**src/rtl/tictactoe_pkg.sv**
```systemverilog
// Shared types and constants for the tic-tac-toe game block.
// Optional build macro: TTT_SCORE_EN (per-player win counters).
package tictactoe_pkg;

  localparam int BOARD_CELLS = 9;
  localparam int NUM_LINES   = 8;

  localparam int BTN_UP    = 0;
  localparam int BTN_DOWN  = 1;
  localparam int BTN_LEFT  = 2;
  localparam int BTN_RIGHT = 3;
  localparam int BTN_SEL   = 4;

  typedef enum logic [1:0] {
    EMPTY = 2'b00,
    X     = 2'b01,
    O     = 2'b10
  } cell_t;

  typedef enum logic [1:0] {
    IDLE = 2'd0,
    PLAY = 2'd1,
    OVER = 2'd2
  } state_t;

  typedef struct packed {
    logic win;
    logic draw;
    logic o_won;
  } result_t;

  // Three cell indices of line l, packed {a, b, c}, 4 bits each.
  function automatic logic [11:0] win_line(input int l);
    case (l)
      0:       return {4'd0, 4'd1, 4'd2};
      1:       return {4'd3, 4'd4, 4'd5};
      2:       return {4'd6, 4'd7, 4'd8};
      3:       return {4'd0, 4'd3, 4'd6};
      4:       return {4'd1, 4'd4, 4'd7};
      5:       return {4'd2, 4'd5, 4'd8};
      6:       return {4'd0, 4'd4, 4'd8};
      default: return {4'd2, 4'd4, 4'd6};
    endcase
  endfunction

  function automatic logic [3:0] cell_idx(input logic [1:0] row, input logic [1:0] col);
    return ({2'b00, row} * 4'd3) + {2'b00, col};
  endfunction

endpackage

```
**src/rtl/tictactoe_win_check.sv**
```systemverilog
// Combinational line/full evaluation over the registered 3x3 board.
// Optional build macro: none (see TTT_SCORE_EN in the top).
module tictactoe_win_check
  import tictactoe_pkg::*;
(
  input  logic [17:0] board,
  output logic        x_win,
  output logic        o_win,
  output logic        full
);

  logic [BOARD_CELLS-1:0][1:0] cells;
  logic [NUM_LINES-1:0]        x_line;
  logic [NUM_LINES-1:0]        o_line;
  logic [BOARD_CELLS-1:0]      occupied;

  assign cells = board;

  for (genvar l = 0; l < NUM_LINES; l++) begin : g_line
    localparam logic [11:0] L = win_line(l);
    assign x_line[l] = (cells[L[11:8]] == X) && (cells[L[7:4]] == X) && (cells[L[3:0]] == X);
    assign o_line[l] = (cells[L[11:8]] == O) && (cells[L[7:4]] == O) && (cells[L[3:0]] == O);
  end

  for (genvar i = 0; i < BOARD_CELLS; i++) begin : g_cell
    assign occupied[i] = (cells[i] != EMPTY);
  end

  assign x_win = |x_line;
  assign o_win = |o_line;
  assign full  = &occupied;

endmodule

```
**src/rtl/tictactoe_game.sv**
```systemverilog
// Tic-tac-toe controller: cursor movement, mark placement, win/draw hold.
// Optional build macro: TTT_SCORE_EN enables saturating per-player win counters.
module tictactoe_game
  import tictactoe_pkg::*;
(
  input  logic        clk,
  input  logic        rst,
  input  logic [4:0]  btn_pulse,
  input  logic [15:0] sw,
  output logic [15:0] led,
  output logic [63:0] grid,
  output logic        check_ok,
  output logic [7:0]  score
);

  state_t                      state_q, state_d;
  logic [BOARD_CELLS-1:0][1:0] board_q, board_d;
  logic [1:0]                  row_q, row_d;
  logic [1:0]                  col_q, col_d;
  logic                        side_q, side_d;
  result_t                     res_q, res_d;

  logic       x_win, o_win, full;
  logic [3:0] cur_idx;
  logic       unused_sw;

  assign unused_sw = ^sw[15:1];
  assign cur_idx   = cell_idx(row_q, col_q);

  tictactoe_win_check u_win_check (
    .board (board_q),
    .x_win (x_win),
    .o_win (o_win),
    .full  (full)
  );

  always_ff @(posedge clk) begin
    if (rst) begin
      state_q <= IDLE;
      board_q <= '0;
      row_q   <= 2'd1;
      col_q   <= 2'd1;
      side_q  <= 1'b0;
      res_q   <= '0;
    end else begin
      state_q <= state_d;
      board_q <= board_d;
      row_q   <= row_d;
      col_q   <= col_d;
      side_q  <= side_d;
      res_q   <= res_d;
    end
  end

  always_comb begin
    state_d = state_q;
    board_d = board_q;
    row_d   = row_q;
    col_d   = col_q;
    side_d  = side_q;
    res_d   = res_q;
    case (state_q)
      IDLE: begin
        if (btn_pulse[BTN_SEL]) begin
          board_d = '0;
          row_d   = 2'd1;
          col_d   = 2'd1;
          side_d  = sw[0];
          res_d   = '0;
          state_d = PLAY;
        end
      end
      PLAY: begin
        // A finished board blocks further input; win outranks draw on the ninth mark.
        if (x_win || o_win) begin
          res_d.win   = 1'b1;
          res_d.o_won = o_win;
          state_d     = OVER;
        end else if (full) begin
          res_d.draw = 1'b1;
          state_d    = OVER;
        end else if (btn_pulse[BTN_SEL]) begin
          if (board_q[cur_idx] == EMPTY) begin
            board_d[cur_idx] = side_q ? O : X;
            side_d           = ~side_q;
          end
        end else if (btn_pulse[BTN_UP]) begin
          if (row_q != 2'd0) row_d = row_q - 2'd1;
        end else if (btn_pulse[BTN_DOWN]) begin
          if (row_q != 2'd2) row_d = row_q + 2'd1;
        end else if (btn_pulse[BTN_LEFT]) begin
          if (col_q != 2'd0) col_d = col_q - 2'd1;
        end else if (btn_pulse[BTN_RIGHT]) begin
          if (col_q != 2'd2) col_d = col_q + 2'd1;
        end
      end
      OVER: begin
        if (btn_pulse[BTN_SEL]) begin
          board_d = '0;
          row_d   = 2'd1;
          col_d   = 2'd1;
          side_d  = 1'b0;
          res_d   = '0;
          state_d = IDLE;
        end
      end
      default: state_d = IDLE;
    endcase
  end

`ifdef TTT_SCORE_EN
  logic [3:0] x_cnt_q, o_cnt_q;
  logic       win_entry;

  assign win_entry = (state_q == PLAY) && (state_d == OVER) && res_d.win;

  always_ff @(posedge clk) begin
    if (rst) begin
      x_cnt_q <= '0;
      o_cnt_q <= '0;
    end else if (win_entry) begin
      if (res_d.o_won) begin
        if (o_cnt_q != 4'hF) o_cnt_q <= o_cnt_q + 4'd1;
      end else begin
        if (x_cnt_q != 4'hF) x_cnt_q <= x_cnt_q + 4'd1;
      end
    end
  end

  assign score = {o_cnt_q, x_cnt_q};
`else
  assign score = '0;
`endif

  assign led      = {11'b0, res_q.o_won, res_q.draw, res_q.win,
                     (state_q == PLAY) & side_q, (state_q == PLAY)};
  assign grid     = {42'b0, cur_idx, board_q};
  assign check_ok = res_q.win | res_q.draw;

endmodule

```
**config.mk**
```make
export PLATFORM = ihp-sg13g2
export DESIGN_NAME = tictactoe_game
export DESIGN_NICKNAME = d
export VERILOG_FILES = /design/src/rtl/tictactoe_pkg.sv /design/src/rtl/tictactoe_win_check.sv /design/src/rtl/tictactoe_game.sv
export SDC_FILE = /design/constraint.sdc
export NUM_CORES = 1
export LEC_CHECK = 0
export BUFFER_PORTS_ARGS = -buffer_cell sg13g2_buf_2
export CAP_MARGIN = 20
export CORE_MARGIN = 17
export CORE_UTILIZATION = 54
export CTS_BUF_LIST = sg13g2_buf_8
export CTS_CLUSTER_DIAMETER = 80
export DETAILED_ROUTE_END_ITERATION = 10
export PLACE_DENSITY_LB_ADDON = 0.3
export SYNTH_ARGS = -nofsm -noshare
export SYNTH_HDL_FRONTEND = slang
export SYNTH_HIERARCHICAL = 1
export SYNTH_SLANG_ARGS = --single-unit
```
**constraint.sdc**
```tcl
create_clock -name clk -period 3.9 [get_ports clk]
set_input_delay 0.78 -clock clk [delete_from_list [all_inputs] [get_ports clk]]
set_output_delay 0.78 -clock clk [all_outputs]
set_load 0.01 [all_outputs]
```
Word-level counts from Yosys, hierarchy flattened
Index checks and enable logic that the tools add are counted.
{ "totals": {"memories": 0, "latchBits": 0, "rom_bits": 0, "elab_cells": 176, "in_bits": 23, "reg_bits": 28, "ramBits": 0} }
{ "op_classes": {"reduce_logical": 60, "bitwise": 3, "muxes": 48, "eq_ne": 41, "magnitude_cmp": 2, "div_mod_pow": 0, "n_shift": 0, "mul": 1, "addsub": 5} }
{ "ops": {"columns": ["cell", "count"], "rows": [
  ["$mux 18", 5],
  ["$mux 2", 23],
  ["$pmux 18 s2", 1],
  ["$logic_and 1x1->1", 33],
  ["$reduce_bool 2->1", 12],
  ["$eq 2x1->1 const B", 10],
  ["$eq 2x2->1 const B", 10],
  ["$ne 2x2->1 const B", 10],
  ["$bwmux 18", 1],
  ["$reduce_or 8->1", 2],
  ["$ne 3x2->1 const B", 4],
  ["$mux 1", 10],
  ["$reduce_and 10->1", 1],
  ["$reduce_and 9->1", 1],
  ["$bmux 2 s4", 1],
  ["$demux 2 s4", 1],
  ["$ne 2x1->1 const B", 4],
  ["$pmux 2 s2", 2],
  ["$reduce_and 8->1", 1],
  ["$reduce_and 7->1", 1],
  ["$ne 3x3->1 const B", 2],
  ["$pmux 2 s3", 1],
  ["$pmux 3 s2", 1],
  ["$reduce_and 3->1", 2],
  ["other kinds (18)", 21]
]} }

Longest topological paths before layout
Gate-level depths: netlist of run 1.
{ "logic_depth": {"word_depth": 12, "mapped_depth": 11} }

Hierarchy
Netlist of run 1, hierarchy kept.
{ "by_module_without_submodules": {"columns": ["module", "instances", "area_each_um2", "seq_area_each_um2", "cells_per_inst"], "rows": [
  ["tictactoe_game", 1, 3501.6, 1371.7, 263],
  ["tictactoe_win_check", 1, 460.6, 0.0, 49]
]} }

Worst setup path after synthesis of run 1
No wires, ideal clock.
{ "synth_timing": {"kind": "reg-to-reg", "from": "reg board_q (netlist bit grid[3])", "to": "reg board_q (netlist bit grid[4])", "path_buffers": 1, "t_arrival_ps": 1530, "stages_incl_launch_ff": 12, "setup_time_ps": 129, "slack_ps": 2241, "period_less_slack_ps": 1659, "cell_sequence": "dfrbpq_1 nor2b_1 a22oi_1 a21o_1 nand4_1 nor3_1 a21oi_1 nor4_2 and2_2 nand3_1 buf_4 o21ai_1"} }
{ "synth_via": {"elab_chain_cells": 7} }
{ "synth_lines": {"columns": ["item", "line", "text"], "rows": [
  ["from (decl)", "tictactoe_game.sv:17", "logic [BOARD_CELLS-1:0][1:0] board_q, board_d;"],
  ["from (signal assigned)", "tictactoe_game.sv:47", "board_q <= board_d;"],
  ["$eq 2x2->1 (*)", "tictactoe_win_check.sv:22", "assign o_line[l] = (cells[L[11:8]] == O) && (cells[L[7:4]] == O) && (cells[L[3:0]] == O);"],
  ["$logic_and 1x1->1 (2 in series)", "tictactoe_win_check.sv:22", null],
  ["$reduce_or 8->1 (*)", "tictactoe_win_check.sv:30", "assign o_win = |o_line;"],
  ["via o_win", "tictactoe_game.sv:23", "logic x_win, o_win, full;"],
  ["$logic_or 1x1->1 (*)", "tictactoe_game.sv:75", "if (x_win || o_win) begin"],
  ["$ne 2x2->1 (no source line) (*)", null, null],
  ["$reduce_and 6->1 (no source line) (*)", null, null]
]} }
The timed path passes the listed nets; every way through them passes the cells marked *. The select of a mux whose other input is x is not followed.
A chain may end at the register's enable or synchronous reset.

Final worst setup path of run 1
{ "layout_timing": {"from": "reg board_q (netlist bit grid[2])", "to": "reg board_q (netlist bit grid[14])"} }
{ "layout_via": {"elab_chain_cells": 7} }
{ "layout_lines": {"columns": ["item", "line", "text"], "rows": [
  ["$eq 2x1->1 (*)", "tictactoe_win_check.sv:21", "assign x_line[l] = (cells[L[11:8]] == X) && (cells[L[7:4]] == X) && (cells[L[3:0]] == X);"],
  ["$logic_and 1x1->1 (2 in series)", "tictactoe_win_check.sv:21", null],
  ["$reduce_or 8->1 (*)", "tictactoe_win_check.sv:29", "assign x_win = |x_line;"],
  ["via x_win", "tictactoe_game.sv:23", null],
  ["$logic_or 1x1->1 (*)", "tictactoe_game.sv:75", null],
  ["$ne 2x2->1 (no source line) (*)", null, null],
  ["$reduce_and 6->1 (no source line) (*)", null, null]
]} }
Marks and branches as above.

==> metrics.csv, run 1 <==
metric;value;unit
cp.depth;10;
setup_ws;1.59;ns
fin_util;63.4;%
design_area;4480;sq um
rsz0062_at_grt;no;
seq_area_frac_synth;34.6;%
ant_nets;0;
cts_made_buffers;5;
worstSetupPathType;flop to flop;
period_share;59.3;%
io_buffers;35;
std_cell_rows;22;
reg2reg_depth;10;
vias;1956;
hold_buffers;0;
setup_viol;0;
endpoint_kind;flop;
yosys_warnings;4;
final_cells;378;
ctsResizeCount;0;
powerDensity;137;nW/um^2
grt.total_usage;7.66;%
wl;8090;um
placedCellCount;373;
cp_num_buf_inv;0;
slowest_stage;nand3_1;
viasPerCell;5.17;
netlist_area;3960;sq um
nWellTaps;0;
relSlewSlack;83.6;%
cts-root-buf;buf_8;
h-tree-depth;2;
num_antenna_cells;0;
path_cells;nor2b_1 > a22oi_1 > a21o_1 > nand4_1 > nor3_1 > a21oi_1 > nor4_2 > and2_2 > nand3_1 > o21ai_1;
clock_latency;0.14;ns
postSynthAreaPerCell;12.7;sq um
ys_types;35;
drt_iter0_drc;117;
cpLargestDelayFamily;simple AND/OR/NAND/NOR gates;
syn-instance-count;312;
fill_cells;405;
hold_path_depth;1;
fp.dieW;120;um
status;finished clean;
clk_pin_slew;0.03;ns
drc;0;
cts_setup_buffers;0;
drv_fanout;0;
antenna_found_initial;0;
hold_viol_final;0;
drive_gt1_share;12.7;%
ir_worst_vdd;2100;uV
clock_sinks;28;
leakage;175;nW
grt_start_max_net_pins;9;
finClkSkew;0.00265;ns
hpwl;6660;um
tightestPinTransition;0.411;ns
drv_slew;0;
dpl_cell_area;4360;sq um
critPathArrivalTime;2.30;ns
yosys_most_used_dff;dfrbpq_1;
cpPeakStageDelay;0.36;ns
fin_nets;403;
grt_pass1_vias;1963;
period_minus_slack;2.31;ns
dp_slack;1.61;ns
cts_tree;done;
critPathMaxFanout;8;
synth-seq-cells;28;
cap_viol_max_count;0;
final.setup.tns;0;ns
required;3.89;ns
fmax;432;MHz
wl_per_cell;21.4;um
coreArea;7070;sq um
worstHoldPathType;flop to flop;
area_growth;13.0;%
worstSetupStartpointType;flop;
dr.pass1.iters;4;
design.die.area;14300;sq um
cts_max_path_buffers;2;
routabilityCongestion;0.505;
grt_pass1_wl;12300;um
io_pins;112;
start_util;56.1;%
die_h;120;um
grt_overflow_total;0;
-- metrics by stage --
step / total power (W) / hold slack (ns)
6_report: 0.000612 / 0.299
5_1_grt: 0.000635 / 0.317
4_1_cts: 0.000614 / 0.299
3_5_place_dp: 0.000453 / 0.291
2_1_floorplan: 0.000455 / 0.262
3_3_place_gp: 0.000452 / 0.281
-- final timing paths --
path	start	end	slack, ns
worst max-delay path	grid[2]$_SDFFE_PP0P_	grid[14]$_SDFFE_PP0P_	1.59
worst min-delay path	state_q[1]$_SDFFE_PP0P_	state_q[0]$_SDFFE_PP0P_	0.30
worst max register to register	grid[2]$_SDFFE_PP0P_	grid[14]$_SDFFE_PP0P_	1.59
worst min register to register	state_q[1]$_SDFFE_PP0P_	state_q[0]$_SDFFE_PP0P_	0.30
-- cells by family (layout without fill, tap and decap cells) --
logic type | count (synthesis) | after routing | synth area share (%)
AOI/OAI and AO/OA | 67 | 67 | 16.3
xor gates and xnor gates | 6 | 6 | 2.20
buffers and inverters | 78 | 57 | 16.7
DFF | 28 | 28 | 34.6
muxes | 4 | 4 | 1.88
other | 2 | 89 | 0.366
and+or+nand+nor | 127 | 127 | 27.9
-- layer usage --
layer / vias up / GRT usage, % / wire length, um
Metal2: 876 / 19.4 / 4440
Metal3: 37 / 12.0 / 3460
Metal1: 1043 / - / -
Metal5: - / 0 / 0
Metal4: 0 / 0.133 / 184
-- state kept, by name, indices dropped and copies added (netlist names) --
| register | cells |
|---|---|
| grid | 18 |
| state_q | 2 |
| row_q | 2 |
| led | 3 |
| side_q | 1 |
| col_q | 2 |
-- cell usage after synthesis, types with 2 or more instances --
cell type | instances | area share, %
nand3b_1 | 2 | 0.64
mux2_1 | 3 | 1.4
or2_2 | 2 | 0.55
inv_1 | 7 | 0.96
buf_1 | 63 | 12
nand4_1 | 4 | 1.1
nand2_1 | 19 | 3.5
nand3_1 | 5 | 1.1
nor3_1 | 6 | 1.4
nor2_1 | 32 | 5.9
dfrbpq_1 | 28 | 35
nand2b_1 | 10 | 2.3
xnor2_1 | 5 | 1.8
a22oi_1 | 12 | 3.3
nor2b_1 | 34 | 7.8
o21ai_1 | 45 | 10
or2_1 | 6 | 1.4
a21o_1 | 3 | 0.96
buf_8 | 3 | 1.8
a21oi_1 | 6 | 1.4
buf_4 | 3 | 1.1
-- cells in the final DEF, fill, tap and decap left out, drive strengths merged --
master / instances
a21o: 3
a21oi: 7
a22oi: 12
and2: 2
and4: 1
buf: 49
dfrbpq: 28
inv: 8
mux2: 4
nand2: 19
nand2b: 10
nand3: 5
nand3b: 2
nand4: 4
nor2: 32
nor2b: 35
nor3: 6
nor4: 2
o21ai: 45
or2: 8
or3: 1
tiehi: 28
tielo: 61
xnor2: 5
xor2: 1
-- layout make-up --
cell class                 count  area (sq um)  share of cell area [%]
multi-input combinational    204          1910                    42.7
inverter                       8          45.4                    1.01
sequential                    28          1370                    30.6
clock buffer                   5           118                    2.63
timing repair buffer          44           383                    8.55
tie                           89           646                    14.4
-- report_power, final --
part / total (W) / switching (W) / internal, W
clock: 0.000160 / 0.0000647 / 0.0000947
combinational: 0.0000593 / 0.0000413 / 0.0000180
sequential: 0.000394 / 0.00000304 / 0.000391
total: 0.000612 / 0.000109 / 0.000503
Note: power is estimated with default switching activity, not from simulation.
==> run 2: changes to the inputs <==
--- a/config.mk
+++ b/config.mk
@@ -8,7 +8,7 @@
 export BUFFER_PORTS_ARGS = -buffer_cell sg13g2_buf_2
 export CAP_MARGIN = 20
 export CORE_MARGIN = 17
-export CORE_UTILIZATION = 54
+export CORE_UTILIZATION = 46
 export CTS_BUF_LIST = sg13g2_buf_8
 export CTS_CLUSTER_DIAMETER = 80
 export DETAILED_ROUTE_END_ITERATION = 10
==> constraint.sdc (replaced) <==
create_clock -name clk -period 2.1 [get_ports clk]
set_input_delay 0.42 -clock clk [delete_from_list [all_inputs] [get_ports clk]]
set_output_delay 0.42 -clock clk [all_outputs]
set_load 0.01 [all_outputs]
==> metrics.csv, run 2 (synthesis gave the netlist of run 1 again) <==
metric;value;unit
setup_ws;0.286;ns
cts_max_path_buffers;2;
cap_viol_max_count;0;
area_growth;14.0;%
finClkSkew;0.00512;ns
drive_gt1_share;13.1;%
grt.total_usage;6.99;%
worstSetupStartpointType;flop;
critPathArrivalTime;1.83;ns
period_minus_slack;1.81;ns
relSlewSlack;89.2;%
powerDensity;254;nW/um^2
required;2.11;ns
multi_input_area;1910;sq um
fmax;551;MHz
ant_nets;0;
drv_slew;0;
final_cells;383;
fp.dieW;127;um
hold_buffers;0;
clock_latency;0.15;ns
cts_made_buffers;5;
wl;8290;um
drt_iter0_drc;111;
die_h;127;um
endpoint_kind;flop;
drc;0;
placedCellCount;378;
reg2reg_from;grid[2]$_SDFFE_PP0P_;
cts-root-buf;buf_8;
grt_pass1_wl;12500;um
vias;1971;
clk_pin_slew;0.03;ns
dp_slack;0.266;ns
num_antenna_cells;0;
io_pins;112;
drv_fanout;0;
cts_setup_buffers;0;
seqCellArea;1370;sq um
finalPower;0.00115;W
final.setup.tns;0;ns
layout_commonest_cell;tielo;
tightestPinTransition;0.271;ns
min_from;state_q[1]$_SDFFE_PP0P_;
fin_nets;408;
leakage;251;nW
fill_cells;513;
viasPerCell;5.15;
rsz0062_at_grt;no;
ctsResizeCount;0;
setup_viol;0;
hpwl;6780;um
nWellTaps;0;
grt_overflow_total;0;
wl_metal2;4160;um
cts_tree;done;
clock_sinks;28;
grt_pass1_vias;1933;
design.die.area;16100;sq um
critPathMaxFanout;8;
std_cell_rows;24;
start_util;47.4;%
io_buffers;35;
largest_register_ffs;18;
ir_worst_vdd;2520;uV
wl_per_cell;21.7;um
cp-startpoint;grid[2]$_SDFFE_PP0P_;
period_share;86.4;%
dr.pass1.iters;4;
dr_wl_metal3;3690;um
antenna_found_initial;0;
grt_start_max_net_pins;9;
routabilityCongestion;0.541;
coreArea;8360;sq um
worstSetupPathType;flop to flop;
worstHoldPathType;flop to flop;
route.metal4.wl;439;um
mostFrequentLayoutCells;tielo, o21ai_1, buf_2, nor2b_1, nor2_1;
status;finished clean;
h-tree-depth;2;
hold_viol_final;0;
-- run 2: worst paths after layout --
path | end | slack [ns] | cells after the start
hold / removal | state_q[0]$_SDFFE_PP0P_ | 0.29 | 1
setup / recovery | grid[15]$_SDFFE_PP0P_ | 0.29 | 11
hold reg to reg | state_q[0]$_SDFFE_PP0P_ | 0.29 | 1
setup reg to reg | grid[15]$_SDFFE_PP0P_ | 0.29 | 11
-- run 2: metrics by stage --
| step | hold WS, ns | util, % | cell area [sq um] |
|---|---|---|---|
| global route | 0.313 | 54.0 | 4520 |
| CTS | 0.291 | 54.0 | 4520 |
| finish | 0.289 | 54.0 | 4520 |
| floorplan | 0.262 | - | 4590 |
| global placement | 0.279 | 52.6 | 4400 |
| detailed placement | 0.282 | 52.6 | 4400 |
-- run 2: per-layer routing --
layer / GRT usage (%) / share of wire [%] / vias up
Metal4: 0 / 5.3 / 0
Metal3: 11.0 / 44 / 55
Metal2: 17.8 / 50 / 854
Metal5: 0 / 0 / -
Metal1: - / - / 1062
-- run 2: report_power, final --
| part | internal [W] | total, W | switching, W |
|---|---|---|---|
| combinational | 0.0000342 | 0.000112 | 0.0000773 |
| sequential | 0.000725 | 0.000731 | 0.00000619 |
| clock | 0.000176 | 0.000307 | 0.000130 |
| total | 0.000935 | 0.00115 | 0.000214 |
-- run 2: cell type report --
cell class / count / share of cell area (%)
Inverter: 8 / 1.00
Multi-Input combinational cell: 204 / 42.4
Sequential cell: 28 / 30.4
Clock buffer: 5 / 2.61
Tie cell: 89 / 14.3
Timing Repair Buffer: 49 / 9.36
-- run 2: worst max-delay path, stage by stage (launching register included) --
cell and delay (ns):
dfrbpq_1 0.22, nor2b_1 0.11, a22oi_1 0.10, a21o_1 0.12, nand4_1 0.17, nor3_1 0.18, a21oi_1 0.12, nor4_2 0.14
and2_2 0.17, nand3_1 0.09, buf_2 0.14, o21ai_1 0.12
==> run 3: changes to the inputs <==
--- a/config.mk
+++ b/config.mk
@@ -13,6 +13,9 @@
 export CTS_CLUSTER_DIAMETER = 80
 export DETAILED_ROUTE_END_ITERATION = 10
 export PLACE_DENSITY_LB_ADDON = 0.3
+export REMOVE_ABC_BUFFERS = 1
+export SETUP_SLACK_MARGIN = 0.15
+export SLEW_MARGIN = 15
 export SYNTH_ARGS = -nofsm -noshare
 export SYNTH_HDL_FRONTEND = slang
 export SYNTH_HIERARCHICAL = 1
==> metrics.csv, run 3 (synthesis gave the netlist of run 1 again) <==
metric;value;unit
dr.pass1.iters;4;
tightestPinTransition;0.249;ns
antenna_found_initial;0;
std_cell_rows;24;
endpoint_kind;flop;
layout_commonest_cell;tielo;
fill_cells;504;
drv_fanout;0;
hold_viol_final;0;
die_h;127;um
num_antenna_cells;0;
status;finished clean;
wl_per_cell;21.7;um
cts-root-buf;buf_8;
hpwl;6850;um
rsz0062_at_grt;no;
worstHoldPathType;flop to flop;
design_area;4550;sq um
dp_slack;0.152;ns
io_buffers;35;
final.setup.tns;0;ns
cts_max_path_buffers;2;
ant_nets;0;
cts_tree;done;
finalPower;0.00115;W
grt_start_max_net_pins;9;
required;2.11;ns
clk_pin_slew;0.03;ns
largest_register_ffs;18;
clock_latency;0.14;ns
io_pins;112;
hold_buffers;0;
drt_iter0_drc;100;
drive_gt1_share;13.5;%
nWellTaps;0;
dpl_cell_area;4400;sq um
worstSetupStartpointType;flop;
ir_worst_vdd;2160;uV
r2r_slack;0.32;ns
vias;1973;
seqCellArea;1370;sq um
critPathMaxFanout;8;
clock_sinks;28;
period_minus_slack;1.78;ns
fin_nets;410;
area_growth;14.7;%
grt_overflow_total;0;
grt.total_usage;6.99;%
h-tree-depth;2;
multi_input_area;1920;sq um
finClkSkew;0.00210;ns
setup_ws;0.325;ns
start_util;47.4;%
grt_pass1_vias;2028;
powerDensity;252;nW/um^2
cts_made_buffers;5;
drv_slew;0;
wl;8360;um
relSlewSlack;90.1;%
coreArea;8360;sq um
leakage;252;nW
setup_viol;0;
routabilityCongestion;0.538;
hold_slack;0.298;ns
period_share;84.5;%
design.die.area;16100;sq um
mostFrequentLayoutCells;tielo, o21ai_1, buf_2, nor2b_1, nor2_1;
fmax;563;MHz
drc;0;
grt_pass1_wl;12700;um
fp.dieW;127;um
worstSetupPathType;flop to flop;
critPathArrivalTime;1.79;ns
cap_viol_max_count;0;
viasPerCell;5.12;
## run 3: cell count changes in the layout (fill, tap and decap cells not counted)
cell,previous run,this run
buf_4,0,1
nor3_2,0,1
nor3_1,6,5
buf_1,12,13
## run 3: metal layers
| metal | global-route usage, % | wire length [um] |
|---|---|---|
| Metal3 | 11.6 | 3870 |
| Metal5 | 0 | 18 |
| Metal4 | 0 | 205 |
| Metal2 | 17.0 | 4270 |
## run 3: worst paths after layout
kind                                           start  cells past startpoint                     to
worst max-delay path            grid[9]$_SDFFE_PP0P_                     11   grid[7]$_SDFFE_PP0P_
worst min-delay path             side_q$_SDFFE_PP0P_                      1  grid[16]$_SDFFE_PP0P_
worst max register to register  grid[9]$_SDFFE_PP0P_                     11   grid[7]$_SDFFE_PP0P_
worst min register to register   side_q$_SDFFE_PP0P_                      1  grid[16]$_SDFFE_PP0P_
## run 3: per-stage QoR
step	utilization [%]	instances
floorplan	-	329
global placement	52.6	378
detailed placement	52.6	378
CTS	54.2	385
global route	54.4	385
finish	54.4	385
## run 3: critical path, cell delays in order, from the launching register on
cell and delay (ns):
dfrbpq_1 0.24, nor2b_1 0.11, a22oi_1 0.09, nand2b_1 0.09, nand4_1 0.19, nor3_1 0.17, a21oi_1 0.11, nor4_2 0.14
and2_2 0.16, nand3_1 0.08, buf_2 0.15, o21ai_1 0.11
## run 3: repair_timing
item                                    4_1_cts  5_1_grt
setup buffers                                 2        0
resized for setup                             0        3
endpoints found under the setup margin        2       12
pin swaps                                     1        0
## run 3: final cells by class
type / instances / share of cell area (%)
multi-input combinational: 204 / 42.3
sequential: 28 / 30.2
tie: 89 / 14.2
timing repair buffer: 51 / 9.78
clock buffer: 5 / 2.59
inverter: 8 / 0.998
## run 3: where the power goes
| part | switching, W | internal (W) |
|---|---|---|
| Combinational | 0.0000789 | 0.0000347 |
| Sequential | 0.00000650 | 0.000725 |
| Clock | 0.000124 | 0.000176 |
